==> src/rtl/uart_frame_rx_pkg.sv <==
// Shared definitions for the BTLE debug UART receiver: parity-mode codes,
// receiver state encoding and the baud divider helpers used by both UART ends.
package uart_frame_rx_pkg;

   localparam logic [1:0] PAR_NONE = 2'b00;
   localparam logic [1:0] PAR_ODD  = 2'b01;
   localparam logic [1:0] PAR_EVEN = 2'b10;

   typedef enum logic [2:0] {
      ST_IDLE,
      ST_START,
      ST_DATA,
      ST_PARITY,
      ST_STOP
   } rx_state_t;

   // Whole clocks per bit; truncation matches the transmitter's divider.
   function automatic int calc_bit_div(input int clk_freq, input int baud);
      return clk_freq / baud;
   endfunction

   // Offset from the start edge to the middle of the start bit.
   function automatic int calc_half_div(input int clk_freq, input int baud);
      return calc_bit_div(clk_freq, baud) / 2;
   endfunction

endpackage

==> src/rtl/uart_frame_rx_clk_gen.sv <==
// Receive baud timer: after a restart the first tick comes HALF_DIV clocks
// later (mid start bit), every following tick BIT_DIV clocks apart.
module uart_frame_rx_clk_gen
   import uart_frame_rx_pkg::*;
#(
   parameter int BIT_DIV  = 10,
   parameter int HALF_DIV = 5
) (
   input  logic clk,
   input  logic rst_n,
   input  logic restart,
   input  logic run,
   output logic sample_tick
);

   localparam int CNT_W = (BIT_DIV > 2) ? $clog2(BIT_DIV) : 1;
   localparam logic [CNT_W-1:0] HALF_LOAD = CNT_W'(HALF_DIV - 1);
   localparam logic [CNT_W-1:0] FULL_LOAD = CNT_W'(BIT_DIV - 1);

   logic [CNT_W-1:0] cnt;

   assign sample_tick = run && (cnt == '0);

   // Down-counter: terminal count at zero, reload with a full bit period.
   always_ff @(posedge clk or negedge rst_n) begin
      if (!rst_n) begin
         cnt <= '0;
      end else if (restart) begin
         cnt <= HALF_LOAD;
      end else if (run) begin
         cnt <= (cnt == '0) ? FULL_LOAD : cnt - 1'b1;
      end
   end

endmodule

==> src/rtl/uart_frame_rx.sv <==
// UART frame receiver for the BTLE debug/control link. Synchronises the
// line, validates the start bit at mid-bit, assembles an LSB-first frame,
// checks optional parity and the stop bit, and strobes rx_done per frame.
//
//   state     | meaning
//   ----------+----------------------------------------------------------
//   ST_IDLE   | line idle, waiting for a falling edge on rx_s
//   ST_START  | timing to the middle of the start bit, rejects glitches
//   ST_DATA   | sampling FRAME_WD data bits, first bit ends at LSB
//   ST_PARITY | sampling the parity bit (only when PARITY != "NONE")
//   ST_STOP   | sampling the stop bit, publishing frame and error flags
module uart_frame_rx
   import uart_frame_rx_pkg::*;
#(
   parameter int    CLK_FREQUENCE = 50_000_000,
   parameter int    BAUD_RATE     = 9600,
   parameter string PARITY        = "NONE",
   parameter int    FRAME_WD      = 8
) (
   input  logic                clk,
   input  logic                rst_n,
   input  logic                uart_rx,
   output logic [FRAME_WD-1:0] data_frame,
   output logic                rx_done,
   output logic                parity_err,
   output logic                frame_err
);

   localparam int BIT_DIV  = calc_bit_div(CLK_FREQUENCE, BAUD_RATE);
   localparam int HALF_DIV = calc_half_div(CLK_FREQUENCE, BAUD_RATE);
   localparam logic [1:0] PAR_MODE = (PARITY == "EVEN") ? PAR_EVEN :
                                     (PARITY == "ODD")  ? PAR_ODD  : PAR_NONE;
   localparam int BIT_CW = (FRAME_WD > 1) ? $clog2(FRAME_WD) : 1;
   localparam logic [BIT_CW-1:0] LAST_BIT = BIT_CW'(FRAME_WD - 1);

   logic rx_meta;
   logic rx_s;
   logic rx_d;
   logic rx_fall;
   logic sample_tick;
   logic restart;
   logic run;

   rx_state_t           state;
   logic [FRAME_WD-1:0] shift_reg;
   logic [BIT_CW-1:0]   bit_cnt;
   logic                par_bad;

   // Two-flop synchroniser plus one delay stage for edge detection; idle high.
   always_ff @(posedge clk or negedge rst_n) begin
      if (!rst_n) begin
         rx_meta <= 1'b1;
         rx_s    <= 1'b1;
         rx_d    <= 1'b1;
      end else begin
         rx_meta <= uart_rx;
         rx_s    <= rx_meta;
         rx_d    <= rx_s;
      end
   end

   assign rx_fall = rx_d & ~rx_s;
   assign restart = (state == ST_IDLE) && rx_fall;
   assign run     = (state != ST_IDLE);

   uart_frame_rx_clk_gen #(
      .BIT_DIV  (BIT_DIV),
      .HALF_DIV (HALF_DIV)
   ) u_clk_gen (
      .clk         (clk),
      .rst_n       (rst_n),
      .restart     (restart),
      .run         (run),
      .sample_tick (sample_tick)
   );

   // Frame sequencing; outputs are registered and change only at the stop sample.
   always_ff @(posedge clk or negedge rst_n) begin
      if (!rst_n) begin
         state      <= ST_IDLE;
         shift_reg  <= '0;
         bit_cnt    <= '0;
         par_bad    <= 1'b0;
         data_frame <= '0;
         rx_done    <= 1'b0;
         parity_err <= 1'b0;
         frame_err  <= 1'b0;
      end else begin
         rx_done <= 1'b0;
         case (state)
            ST_IDLE: begin
               if (rx_fall) begin
                  state   <= ST_START;
                  bit_cnt <= '0;
                  par_bad <= 1'b0;
               end
            end
            ST_START: begin
               if (sample_tick) begin
                  // A high line at mid start bit was only a glitch.
                  state <= rx_s ? ST_IDLE : ST_DATA;
               end
            end
            ST_DATA: begin
               if (sample_tick) begin
                  shift_reg <= {rx_s, shift_reg[FRAME_WD-1:1]};
                  if (bit_cnt == LAST_BIT) begin
                     bit_cnt <= '0;
                     state   <= (PAR_MODE == PAR_NONE) ? ST_STOP : ST_PARITY;
                  end else begin
                     bit_cnt <= bit_cnt + 1'b1;
                  end
               end
            end
            ST_PARITY: begin
               if (sample_tick) begin
                  // Odd parity fails when the parity bit equals the data XOR.
                  par_bad <= (PAR_MODE == PAR_ODD) ? (rx_s == ^shift_reg)
                                                   : (rx_s != ^shift_reg);
                  state   <= ST_STOP;
               end
            end
            ST_STOP: begin
               if (sample_tick) begin
                  frame_err  <= ~rx_s;
                  data_frame <= shift_reg;
                  parity_err <= (PAR_MODE != PAR_NONE) && par_bad;
                  rx_done    <= 1'b1;
                  // Back to idle mid stop bit so the next start edge is not missed.
                  state      <= ST_IDLE;
               end
            end
            default: state <= ST_IDLE;
         endcase
      end
   end

endmodule

==> config.mk <==
export PLATFORM = ihp-sg13g2
export DESIGN_NAME = uart_frame_rx
export DESIGN_NICKNAME = d
export VERILOG_FILES = /design/src/rtl/uart_frame_rx_pkg.sv /design/src/rtl/uart_frame_rx_clk_gen.sv /design/src/rtl/uart_frame_rx.sv
export SDC_FILE = /design/constraint.sdc
export NUM_CORES = 1
export LEC_CHECK = 0
export BUFFER_PORTS_ARGS = -buffer_cell sg13g2_buf_2
export CORE_ASPECT_RATIO = 1.5
export CORE_UTILIZATION = 40
export DETAILED_ROUTE_END_ITERATION = 16
export GPL_TIMING_DRIVEN = 0
export PLACE_DENSITY = 0.61
export SLEW_MARGIN = 15
export SYNTH_ARGS = -nofsm -noshare
export SYNTH_HDL_FRONTEND = slang
export SYNTH_SLANG_ARGS = --single-unit
export TNS_END_PERCENT = 100
==> constraint.sdc <==
create_clock -name clk -period 1.55 [get_ports clk]
set_input_delay 0.155 -clock clk [delete_from_list [all_inputs] [get_ports clk]]
set_output_delay 0.155 -clock clk [all_outputs]
set_load 0.005 [all_outputs]
* Word-level counts from Yosys, hierarchy flattened *
Index checks and enable logic that the tools add are counted.

cells by class
  $add $sub $neg = 2
  multiply operators = 0
  div/mod/pow operators = 0
  magnitude comparators = 0
  equality and inequality tests = 11
  shift-type cells = 0
  multiplexer cells = 17
  bitwise operators = 2
  reduce and logical (&&, ||, !) cells = 11

operator list
  kind                     number
  $mux W13                 3
  $mux W3                  9
  $pmux W3 S5              1
  $logic_not A13 Y1        1
  $sub A13 B1 Y13 const B  1
  $ne A2 B2 Y1 const B     6
  $eq A3 B2 Y1 const B     2
  $eq A3 B3 Y1 const B     2
  $pmux W3 S2              1
  $reduce_and A6 Y1        1
  $reduce_and A2 Y1        2
  $reduce_bool A2 Y1       2
  $add A3 B1 Y3 const B    1
  $eq A3 B1 Y1 const B     1
  $logic_not A3 Y1         1
  $reduce_and A3 Y1        1
  $reduce_bool A3 Y1       1
  $logic_and A1 B1 Y1      2
  $mux W1                  2
  $mux W2                  1
  $and A1 B1 Y1            1
  $not A1 Y1               1

word-level totals
  register bits after elaboration = 40
  latch bits = 0
  RAM bits = 0
  ROM bits = 0
  output and inout bits = 11
  memories = 0

* Depth between registers and ports, before layout *
Gate-level depths: netlist of run 1.

  depth in word-level cells = 4
  mapped depth = 6
  gate-level depth less buffers = 4

* Modules after synthesis *
A second synthesis of run 1 with hierarchy kept.

second synthesis, totals
  cell total of the unflattened synthesis = 145
  area total of the unflattened synthesis = 3166.1 um^2

modules (own cells, without submodules)
  module                 instances  cells each  area an instance (um^2)
  uart_frame_rx          1          81          2003.1
  uart_frame_rx_clk_gen  1          64          1163.0

* Worst setup path before layout of run 1 *
OpenSTA, ideal clock, no wires.

  path type = flip-flop to flip-flop
  start = register u_clk_gen.cnt[0]
  end = register shift_reg[0]
  library setup time = 0.122 ns
  arrival time = 1.195 ns
  required time = 1.428 ns
  path slack = 0.233 ns
  stages on the path, launching flop included = 5
  path buffers = 0
  clock period less this slack = 1.317 ns
  cells stage by stage = dfrbpq_1 -> nor4_1 -> nand4_1 -> nor4_2 -> mux2_1

between the ends
  word-level cells in the longest chain between the ends = 3

RTL lines
  element                      line                         RTL
  start: declaration           uart_frame_rx_clk_gen.sv:20  logic [CNT_W-1:0] cnt;
  start signal: assignment     uart_frame_rx_clk_gen.sv:31  cnt <= (cnt == '0) ? FULL_LOAD : cnt - 1'b1;
  $logic_not A13 Y1            uart_frame_rx_clk_gen.sv:22  assign sample_tick = run && (cnt == '0);
  $logic_and A1 B1 Y1          uart_frame_rx_clk_gen.sv:22
  $reduce_and A2 Y1 (no line)  --
  end signal: assignment       uart_frame_rx.sv:106         shift_reg <= {rx_s, shift_reg[FRAME_WD-1:1]};
  end: declaration             uart_frame_rx.sv:45          logic [FRAME_WD-1:0] shift_reg;

No other way between the ends.
A chain may end at the register's enable or synchronous reset.

* Final worst setup path of run 1 *
  start = register u_clk_gen.cnt[7]
  end = register data_frame[1]

between the ends
  word-level cells in the longest chain between the ends = 3

RTL lines
  element                      line                         RTL
  $logic_not A13 Y1            uart_frame_rx_clk_gen.sv:22
  $logic_and A1 B1 Y1          uart_frame_rx_clk_gen.sv:22
  $reduce_and A2 Y1 (no line)  --
  end signal: assignment       uart_frame_rx.sv:126         data_frame <= shift_reg;
  end: declaration             uart_frame_rx.sv:23          output logic [FRAME_WD-1:0] data_frame,

No other way between the ends.

==> impl_metrics.py, run 1 <==
metrics = {
    "global_route": {
        "grtUsageTotal_pct": 5.060,
        "antenna_found_initial": 0,
        "gr-total-overflow": 0,
        "grt_pass1_vias": 1349,
        "grt_start_max_net_pins": 9,
        "grt_first_pass_wirelength_um": 8769,
    },
    "layout": {
        "area_growth_pct": 12.36,
        "ff_latch_area_um2": 1960,
        "postLayoutCellArea_um2": 3712,
        "n_antenna_cell": 0,
        "largest_reg_flops": 13,
        "final_cell_mix": "40 x dfrbpq_1, 22 x buf_1, 17 x mux2_1",
        "layout.nets": 213,
        "final_util_pct": 45.81,
        "fillers": 471,
        "final_common_cell": "dfrbpq_1",
        "multi_input_area_um2": 1246,
        "layout-drive-gt1-share_pct": 14.42,
    },
    "worst_setup_path": {
        "crit_slowest_cell": "nor4_2",
        "crit_type": "flip-flop to flip-flop",
        "max_stage_delay_ps": 220,
        "required_ps": 1650,
        "startpoint_type": "flip-flop",
        "crit_fanout": 8,
        "crit_path_end_kind": "flip-flop",
        "crit_chain": "nor4_2 > nand4_1 > buf_2 > nor4_1 > buf_2 > buf_2 > mux2_1",
        "crit_buf_inv": 3,
        "startpoint": "u_clk_gen.cnt[7]$_DFFE_PN0P_",
        "crit_top_cell": "buf_2",
        "worstReg2RegStart": "u_clk_gen.cnt[7]$_DFFE_PN0P_",
        "worstPathArrival_ps": 1530,
        "cpLargestDelayFamily": "simple AND/OR/NAND/NOR gates",
    },
    "floorplanning": {
        "core.rowCount": 29,
        "nWellTaps": 0,
        "coreArea_um2": 8103,
        "fp.dieH_um": 146.3,
        "dieArea_um2": 15980,
        "ios": 14,
        "start_util_pct": 40.77,
        "die_width_um": 109.2,
    },
    "routing": {
        "dr.pass1.iters": 4,
        "wl_per_cell_um": 26.24,
        "ant_nets": 0,
        "totalWireLength_um": 5457,
        "via_per_inst": 6.793,
        "dr.first_iter.drc_count": 137,
        "vias": 1413,
        "drcViolationCount": 0,
    },
    "power_and_ir_drop": {
        "power_uw": 2607,
        "ir_worst_vdd_uv": 3825,
        "leakage_uw": 0.2924,
        "powerDensity_nw_per_um2": 702.3,
    },
    "synth": {
        "yosysWarningCount": 1,
        "synth.avg_cell_area_um2": 19.55,
        "synth_ff_type": "dfrbpq_1",
        "synth.distinct_cells": 25,
        "syn_nets": 172,
        "ys_ff_latch": 40,
        "synth_area_um2": 3304,
        "seq_area_frac_synth_pct": 59.31,
        "synthCells": 169,
    },
    "clock_tree": {
        "hold_buffers": 0,
        "cts_root_buf": "buf_4",
        "numCtsBuffers": 9,
        "clockBufferDepth": 2,
        "clock_latency_ps": 220,
        "cts_tree": "built",
        "clkTransAtPathRegs_ps": 40,
        "clock-sinks": 40,
        "cts_max_level": 3,
    },
    "placed_design": {
        "place_area_um2": 3507,
        "port_buffers": 12,
        "hpwl_um": 4055,
        "gp_congestion": 0.4630,
    },
    "flow_run": {
        "drv_cap": 0,
    },
    "timing": {
        "slew-limit-headroom_pct": 89.00,
        "finalMaxSlewViolations": 0,
        "clock.fmax_mhz": 702.9,
        "drv_fanout": 0,
        "setup_viol": 0,
        "hold_viol": 0,
        "period_share_pct": 91.78,
        "rsz0062_at_grt": "false",
        "clock_skew_ps": 5.848,
        "setup_tns_ps": 0,
        "holdWs_ps": 34.51,
        "worstMarginPinSlew_ps": 275.9,
        "fin_crit_ps": 1423,
    },
    "hold_path": {
        "min_from": "uart_rx",
        "hold_path_class": "input port to flip-flop",
    },
    "status": {
        "status": "completed",
    },
}
==> per-layer routing <==
metal	GRT usage [%]	vias to the layer above	wire length (µm)
Metal1	-	722	-
Metal2	15.40	636	3017
Metal3	6.063	55	2116
Metal4	0.1518	0	324
Metal5	0	-	0
==> final timing paths <==
path                                                       to  depth (start not counted)  slack [ps]
max in group asynchronous            shift_reg[3]$_DFFE_PN0P_                          4         730
worst min-delay path                        rx_meta$_DFF_PN1_                          2          30
worst max register to register      data_frame[1]$_DFFE_PN0P_                          7         130
min in group asynchronous       u_clk_gen.cnt[11]$_DFFE_PN0P_                          2         300
worst max-delay path                data_frame[1]$_DFFE_PN0P_                          7         130
worst min register to register                 rx_s$_DFF_PN1_                          0         190
==> cells in the mapped netlist, drive strengths merged (2+ instances only) <==
master | n | share of area [%]
o21ai | 15 | 4.1
nor4 | 6 | 2.6
nor2 | 11 | 2.4
a21oi | 4 | 1.1
or3 | 2 | 0.77
nor3 | 4 | 1.1
and2 | 3 | 0.82
nand4 | 9 | 3.0
nand3 | 14 | 3.8
inv | 9 | 1.5
nand3b | 3 | 1.2
buf | 8 | 1.8
and4 | 2 | 0.88
dfrbpq | 40 | 59
mux2 | 17 | 9.3
a22oi | 3 | 0.99
nand2 | 10 | 2.2
a21o | 3 | 1.2
nand2b | 2 | 0.55
==> cell type report <==
cell class	count	share of cell area, %
Clock buffer	9	3.519
Tie cell	1	0.1955
Inverter	9	1.320
Timing Repair Buffer	30	6.989
Buffer	8	1.613
Sequential cell	40	52.79
Multi-Input combinational cell	111	33.58
==> where the power goes <==
group	total [µW]	internal (µW)	switching (µW)
Combinational	418	173	244
Clock	433	213	220
Sequential	1760	1630	123
==> per-stage QoR <==
stage | std cells | setup slack [ps]
2_1_floorplan | 169 | 233.3
3_3_place_gp | 181 | -21.99
3_5_place_dp | 194 | -99.15
4_1_cts | 205 | 35.14
5_1_grt | 208 | 7.199
6_report | 208 | 127.4
==> logic make-up after synthesis <==
logic type                after synthesis  synth area share (%)
and+or+nand+nor                        68                 20.04
muxes                                  17                 9.336
DFF                                    40                 59.31
xor gates and xnor gates                1                0.4393
buffers and inverters                  17                 3.295
other                                   1                0.2197
AOI/OAI and AO/OA                      25                 7.355
==> what timing repair did <==
action	in CTS	in global routing
setup endpoints to repair	16	19
pin swaps	2	2
setup buffers	2	3
cloned	0	0
gates resized for setup	1	3
Power figures use the tool's default switching activity.
==> inputs of run 2 (changes only) <==
--- a/config.mk
+++ b/config.mk
@@ -5,9 +5,11 @@
 export SDC_FILE = /design/constraint.sdc
 export NUM_CORES = 1
 export LEC_CHECK = 0
+export ABC_AREA = 1
 export BUFFER_PORTS_ARGS = -buffer_cell sg13g2_buf_2
 export CORE_ASPECT_RATIO = 1.5
 export CORE_UTILIZATION = 40
+export CTS_CLUSTER_SIZE = 7
 export DETAILED_ROUTE_END_ITERATION = 16
 export GPL_TIMING_DRIVEN = 0
 export PLACE_DENSITY = 0.61
==> run 2 against run 1 <==
Compared with the run above:
- design area shrank 1.4%
- synthesized cell count rose by 13%
- clock power about the same
- maximum frequency increased by 3.7%
- register-to-register slack improved by 50 ps
- sequential power decreased by 6%
- die area is 0.72% higher
- via count fell by 5.5%
- total power down 1.5%
- worst hold slack got worse by 1.3 ps
==> impl_metrics.py, run 2 <==
metrics = {
    "status": {
        "status": "completed",
    },
    "routing": {
        "dr.pass1.iters": 4,
        "via_per_inst": 6.014,
        "ant_nets": 0,
        "totalWireLength_um": 4972,
        "drcViolationCount": 0,
        "vias": 1335,
        "dr.first_iter.drc_count": 73,
        "wl_per_cell_um": 22.40,
    },
    "placed_design": {
        "place_ws_ps": 37.17,
        "hpwl_um": 3617,
        "dp.cells": 213,
        "port_buffers": 12,
        "gp_congestion": 0.4521,
    },
    "clock_tree": {
        "clock_latency_ps": 230,
        "clock-sinks": 40,
        "clkTransAtPathRegs_ps": 40,
        "cts_setup_buffers": 0,
        "numCtsBuffers": 9,
        "post_cts_resized": 0,
        "cts_root_buf": "buf_4",
        "clockBufferDepth": 2,
        "hold_buffers": 0,
        "cts_max_level": 3,
        "cts_tree": "built",
    },
    "timing": {
        "finalMaxSlewViolations": 0,
        "holdWs_ps": 33.19,
        "fin_crit_ps": 1371,
        "rsz0062_at_grt": "false",
        "setup_viol": 0,
        "clock_skew_ps": 3.173,
        "setup_tns_ps": 0,
        "period_share_pct": 88.48,
        "worstMarginPinSlew_ps": 233.2,
        "hold_viol": 0,
        "slew-limit-headroom_pct": 90.70,
        "final.setup.worst_slack_ps": 178.5,
        "drv_fanout": 0,
        "clock.fmax_mhz": 729.1,
    },
    "synth": {
        "synth.avg_cell_area_um2": 17.47,
        "syn_nets": 194,
        "synth_area_um2": 3337,
        "yosysWarningCount": 1,
        "yosysTopAreaCell": "dfrbpq_1",
        "synth_top_area_share_pct": 58.73,
        "synth.most_common_cell": "dfrbpq_1",
        "synth_ff_type": "dfrbpq_1",
        "synth.distinct_cells": 29,
        "synth_area_leaders": "dfrbpq_1 59%, nand2_1 6.5%, o21ai_1 6.0%, inv_1 3.3%, a21oi_1 3.0%",
        "ys_ff_latch": 40,
        "synthCells": 191,
        "seq_area_frac_synth_pct": 58.73,
        "synthTopCellsByCount": "40 x dfrbpq_1, 30 x nand2_1, 22 x o21ai_1",
    },
    "power_and_ir_drop": {
        "leakage_uw": 0.2922,
        "powerDensity_nw_per_um2": 701.7,
        "ir_worst_vdd_uv": 3277,
    },
    "worst_setup_path": {
        "worstPathArrival_ps": 1480,
        "crit_fanout": 8,
        "max_stage_delay_ps": 220,
        "crit_type": "flip-flop to flip-flop",
        "worstReg2RegStart": "u_clk_gen.cnt[0]$_DFFE_PN0P_",
        "startpoint_type": "flip-flop",
        "r2r_end": "frame_err$_DFFE_PN0P_",
        "required_ps": 1660,
        "crit_slowest_cell": "dfrbpq_1",
        "crit_chain": "nor2_2 > nand2_2 > nor2b_2 > nand4_1 > buf_4 > nor2_2 > buf_8 > buf_4 > nor2_2 > a21oi_2",
        "rr_worst_depth": 10,
        "crit_path_end_kind": "flip-flop",
        "crit_top_cell": "nor2_2",
        "rrSetupSlack_ps": 180,
    },
    "layout": {
        "layout-drive-gt1-share_pct": 21.62,
        "layout.nets": 227,
        "n_antenna_cell": 0,
        "final_cell_mix": "40 x dfrbpq_1, 30 x nand2_1, 22 x o21ai_1",
        "largest_reg_flops": 13,
        "stdcell_count": 222,
        "area_growth_pct": 9.679,
        "final_common_cell": "dfrbpq_1",
    },
    "floorplanning": {
        "ios": 14,
        "nWellTaps": 0,
        "start_util_pct": 41.18,
        "core.rowCount": 29,
        "die_width_um": 109.6,
        "coreArea_um2": 8103,
        "fp.dieH_um": 146.9,
        "dieArea_um2": 16090,
    },
    "global_route": {
        "grt_start_max_net_pins": 9,
        "grtUsageTotal_pct": 4.897,
        "grt_pass1_vias": 1439,
        "gr-total-overflow": 0,
        "antenna_found_initial": 0,
        "grt_first_pass_wirelength_um": 8532,
    },
    "hold_path": {
        "min_path_cells": 2,
        "min_from": "uart_rx",
        "hold_path_class": "input port to flip-flop",
        "holdPathEnd": "rx_meta$_DFF_PN1_",
    },
    "flow_run": {
        "drv_cap": 0,
    },
}
[run 2: cell types whose count changed in the layout (fill, tap and decap cells not counted), moves of 4 or more]
cell / previous run / this run
nor2_1: 9 / 13
nand2_1: 10 / 30
nor2_2: 2 / 8
a21oi_2: 0 / 4
mux2_1: 17 / 2
nand3_1: 14 / 9
nand4_1: 9 / 1
inv_1: 9 / 20
o21ai_1: 15 / 22
a21oi_1: 4 / 11
buf_1: 22 / 8
[run 2: worst max-delay path by stage]
stage                     slack, ps  cells past startpoint                        end                          start
after global routing             40                     10      frame_err$_DFFE_PN0P_   u_clk_gen.cnt[0]$_DFFE_PN0P_
after global placement          200                      9     bit_cnt[2]$_DFFE_PN0P_           state[2]$_DFFE_PN0P_
after floorplan                 470                      5  data_frame[2]$_DFFE_PN0P_  u_clk_gen.cnt[10]$_DFFE_PN0P_
after detailed placement         40                     10  data_frame[6]$_DFFE_PN0P_   u_clk_gen.cnt[0]$_DFFE_PN0P_
after CTS                        30                     10  data_frame[6]$_DFFE_PN0P_   u_clk_gen.cnt[0]$_DFFE_PN0P_
final                           180                     10      frame_err$_DFFE_PN0P_   u_clk_gen.cnt[0]$_DFFE_PN0P_
[run 2: critical path: cells and delay by family (launching register included)]
kind	cells	cell delay, ps
compound gates	1	50
flops	1	220
simple gates	6	610
buf+inv	3	380
[run 2: stage by stage]
step | power [µW] | util, % | cell area (µm²)
after floorplan | 2021 | - | 3337
after global placement | 2133 | 42.52 | 3446
after detailed placement | 2151 | 43.42 | 3518
after CTS | 2583 | 45.03 | 3649
after global routing | 2704 | 45.16 | 3660
final | 2568 | 45.16 | 3660
[run 2: cells by family (layout without fill, tap and decap cells)]
family	Yosys count	after routing	synth area share, %
AO/OA/AOI/OAI	42	42	12.45
flip-flops	40	40	58.73
AND/OR/NAND/NOR	75	75	18.98
other	1	1	0.2175
buffers and inverters	26	57	5.873
multiplexers	5	5	2.882
XOR/XNOR	2	2	0.8701
[run 2: final cells by class]
cell class	count	area (µm²)
Fill cell	496	4443
Sequential cell	40	1960
Multi-Input combinational cell	124	1174
Timing Repair Buffer	22	192.3
Clock buffer	9	130.6
Inverter	22	127.0
Buffer	4	68.95
Tie cell	1	7.258
[run 2: layer usage]
layer	part of all wire, %	wire length [µm]	global-route usage [%]	vias up
Metal5	0	0	0	-
Metal4	0.58	29	0	0
Metal3	39	1961	6.819	12
Metal2	60	2981	13.74	596
Metal1	-	-	-	727
[run 2: power by group]
group,switching (µW),internal (µW),total [µW]
sequential,72.5,1590,1660
combinational,305,168,472
clock,220,212,433
total,598,1970,2570
==> inputs of run 3 (changes only) <==
--- a/config.mk
+++ b/config.mk
@@ -11,7 +11,6 @@
 export CORE_UTILIZATION = 40
 export CTS_CLUSTER_SIZE = 7
 export DETAILED_ROUTE_END_ITERATION = 16
-export GPL_TIMING_DRIVEN = 0
 export PLACE_DENSITY = 0.61
 export SLEW_MARGIN = 15
 export SYNTH_ARGS = -nofsm -noshare
==> run 3 against run 2 <==
Compared with the run above:
- highest routed layer unchanged
- register-to-register slack gained 60 ps
- maximum frequency grew 4.3%
- clock-buffer cell count is the same
- worst hold slack lost 2.5 ps
- total power shrank 0.42%
- sequential share of layout area grew 0.43 points
- cell count is the same
- sequential power is essentially flat
==> impl_metrics.py, run 3 (same netlist as run 2, synthesis figures left out) <==
metrics = {
    "timing": {
        "rsz0062_at_grt": "false",
        "hold_viol": 0,
        "worstMarginPinSlew_ps": 237.2,
        "holdWs_ps": 30.68,
        "setup_tns_ps": 0,
        "slew-limit-headroom_pct": 90.54,
        "period_share_pct": 84.83,
        "clock_skew_ps": 2.894,
        "fin_crit_ps": 1315,
        "drv_fanout": 0,
        "clock.fmax_mhz": 760.5,
        "finalMaxSlewViolations": 0,
        "setup_viol": 0,
    },
    "clock_tree": {
        "cts_setup_buffers": 0,
        "clkTransAtPathRegs_ps": 40,
        "hold_buffers": 0,
        "numCtsBuffers": 9,
        "clockBufferDepth": 2,
        "clock_latency_ps": 230,
        "post_cts_resized": 0,
        "clock-sinks": 40,
        "cts_tree": "built",
        "cts_root_buf": "buf_4",
        "cts_max_level": 3,
    },
    "worst_setup_path": {
        "startpoint": "u_clk_gen.cnt[0]$_DFFE_PN0P_",
        "startpoint_type": "flip-flop",
        "crit_fanout": 8,
        "rr_worst_depth": 9,
        "worstPathArrival_ps": 1410,
        "rrSetupSlack_ps": 240,
        "worstReg2RegStart": "u_clk_gen.cnt[0]$_DFFE_PN0P_",
        "crit_path_end_kind": "flip-flop",
        "crit_type": "flip-flop to flip-flop",
        "required_ps": 1640,
        "r2r_end": "shift_reg[5]$_DFFE_PN0P_",
        "worstSetupEndpoint": "shift_reg[5]$_DFFE_PN0P_",
    },
    "routing": {
        "vias": 1286,
        "drcViolationCount": 0,
        "totalWireLength_um": 4633,
        "ant_nets": 0,
        "via_per_inst": 5.793,
        "dr.first_iter.drc_count": 71,
        "wl_per_cell_um": 20.87,
        "dr.pass1.iters": 4,
    },
    "power_and_ir_drop": {
        "leakage_uw": 0.2958,
        "powerDensity_nw_per_um2": 704.3,
        "ir_worst_vdd_uv": 5684,
    },
    "layout": {
        "layout.nets": 227,
        "postLayoutCellArea_um2": 3631,
        "largest_reg_flops": 13,
        "area_growth_pct": 8.809,
        "final_cell_mix": "40 x dfrbpq_1, 30 x nand2_1, 22 x o21ai_1",
        "layout-drive-gt1-share_pct": 20.72,
        "n_antenna_cell": 0,
        "final_common_cell": "dfrbpq_1",
        "final_util_pct": 44.81,
    },
    "floorplanning": {
        "dieArea_um2": 16090,
        "fp.dieH_um": 146.9,
        "start_util_pct": 41.18,
        "nWellTaps": 0,
        "coreArea_um2": 8103,
        "core.rowCount": 29,
        "ios": 14,
        "die_width_um": 109.6,
    },
    "placed_design": {
        "hpwl_um": 3450,
        "port_buffers": 12,
        "place_area_um2": 3500,
        "gp_congestion": 0.4529,
    },
    "global_route": {
        "gr-total-overflow": 0,
        "grtUsageTotal_pct": 4.551,
        "antenna_found_initial": 0,
        "grt_first_pass_wirelength_um": 7812,
        "grt_pass1_vias": 1342,
        "grt_start_max_net_pins": 9,
    },
    "hold_path": {
        "hold_path_class": "input port to flip-flop",
    },
    "status": {
        "status": "completed",
    },
    "flow_run": {
        "drv_cap": 0,
    },
}
==> run 3: changes by cell type in the layout (fill, tap and decap cells not counted) <==
cell / previous run / this run
buf_8: 2 / 1
buf_2: 14 / 15
buf_4: 11 / 9
buf_1: 8 / 10
==> run 3: routing by layer <==
layer   up-vias  GRT usage, %  wire, µm
Metal1      723             -         -
Metal5        -             0         0
Metal2      556         13.10      2829
Metal4        0        0.1208        35
Metal3        7         6.000      1768
==> run 3: worst max-delay path: stages (launching register included) <==
cell and delay [ps]:
dfrbpq_1 210, nor2_2 80, nand2_2 70, nor2b_2 100, nand4_1 100, buf_1 160, nor2_2 180, buf_1 170
nand2_1 70, o21ai_1 50
==> run 3: worst min-delay path by stage <==
| stage | startpoint | end | slack, ps | cells after the start |
|---|---|---|---|---|
| after floorplan | rx_meta$_DFF_PN1_ | rx_s$_DFF_PN1_ | 180 | 0 |
| after global placement | rx_meta$_DFF_PN1_ | rx_s$_DFF_PN1_ | 180 | 0 |
| after detailed placement | rx_meta$_DFF_PN1_ | rx_s$_DFF_PN1_ | 190 | 0 |
| after CTS | uart_rx | rx_meta$_DFF_PN1_ | 20 | 2 |
| after global routing | uart_rx | rx_meta$_DFF_PN1_ | 2 | 2 |
| final | uart_rx | rx_meta$_DFF_PN1_ | 30 | 2 |
==> run 3: cell type report <==
type	count	area, µm²
fillers	488	4473
flip-flops and latches	40	1960
multi-input cells	124	1174
repair buffers	26	232.2
clock buffers	9	130.6
inverters	22	127.0
tie cells	1	7.258
==> run 3: power by group <==
part	switching (µW)	internal [µW]	total, µW
clock network	221	212	433
registers	67.4	1590	1660
logic	301	165	466
total	589	1970	2560
==> run 3: metrics by stage <==
| stage | setup slack, ps | total power (µW) | instances |
|---|---|---|---|
| 6_report | 235.1 | 2557 | 222 |
| 5_1_grt | 66.23 | 2695 | 222 |
| 4_1_cts | 226.9 | 2580 | 222 |
| 3_5_place_dp | 247.5 | 2144 | 213 |
| 3_3_place_gp | 272.7 | 2143 | 213 |
| 2_1_floorplan | 465.8 | 2021 | 191 |
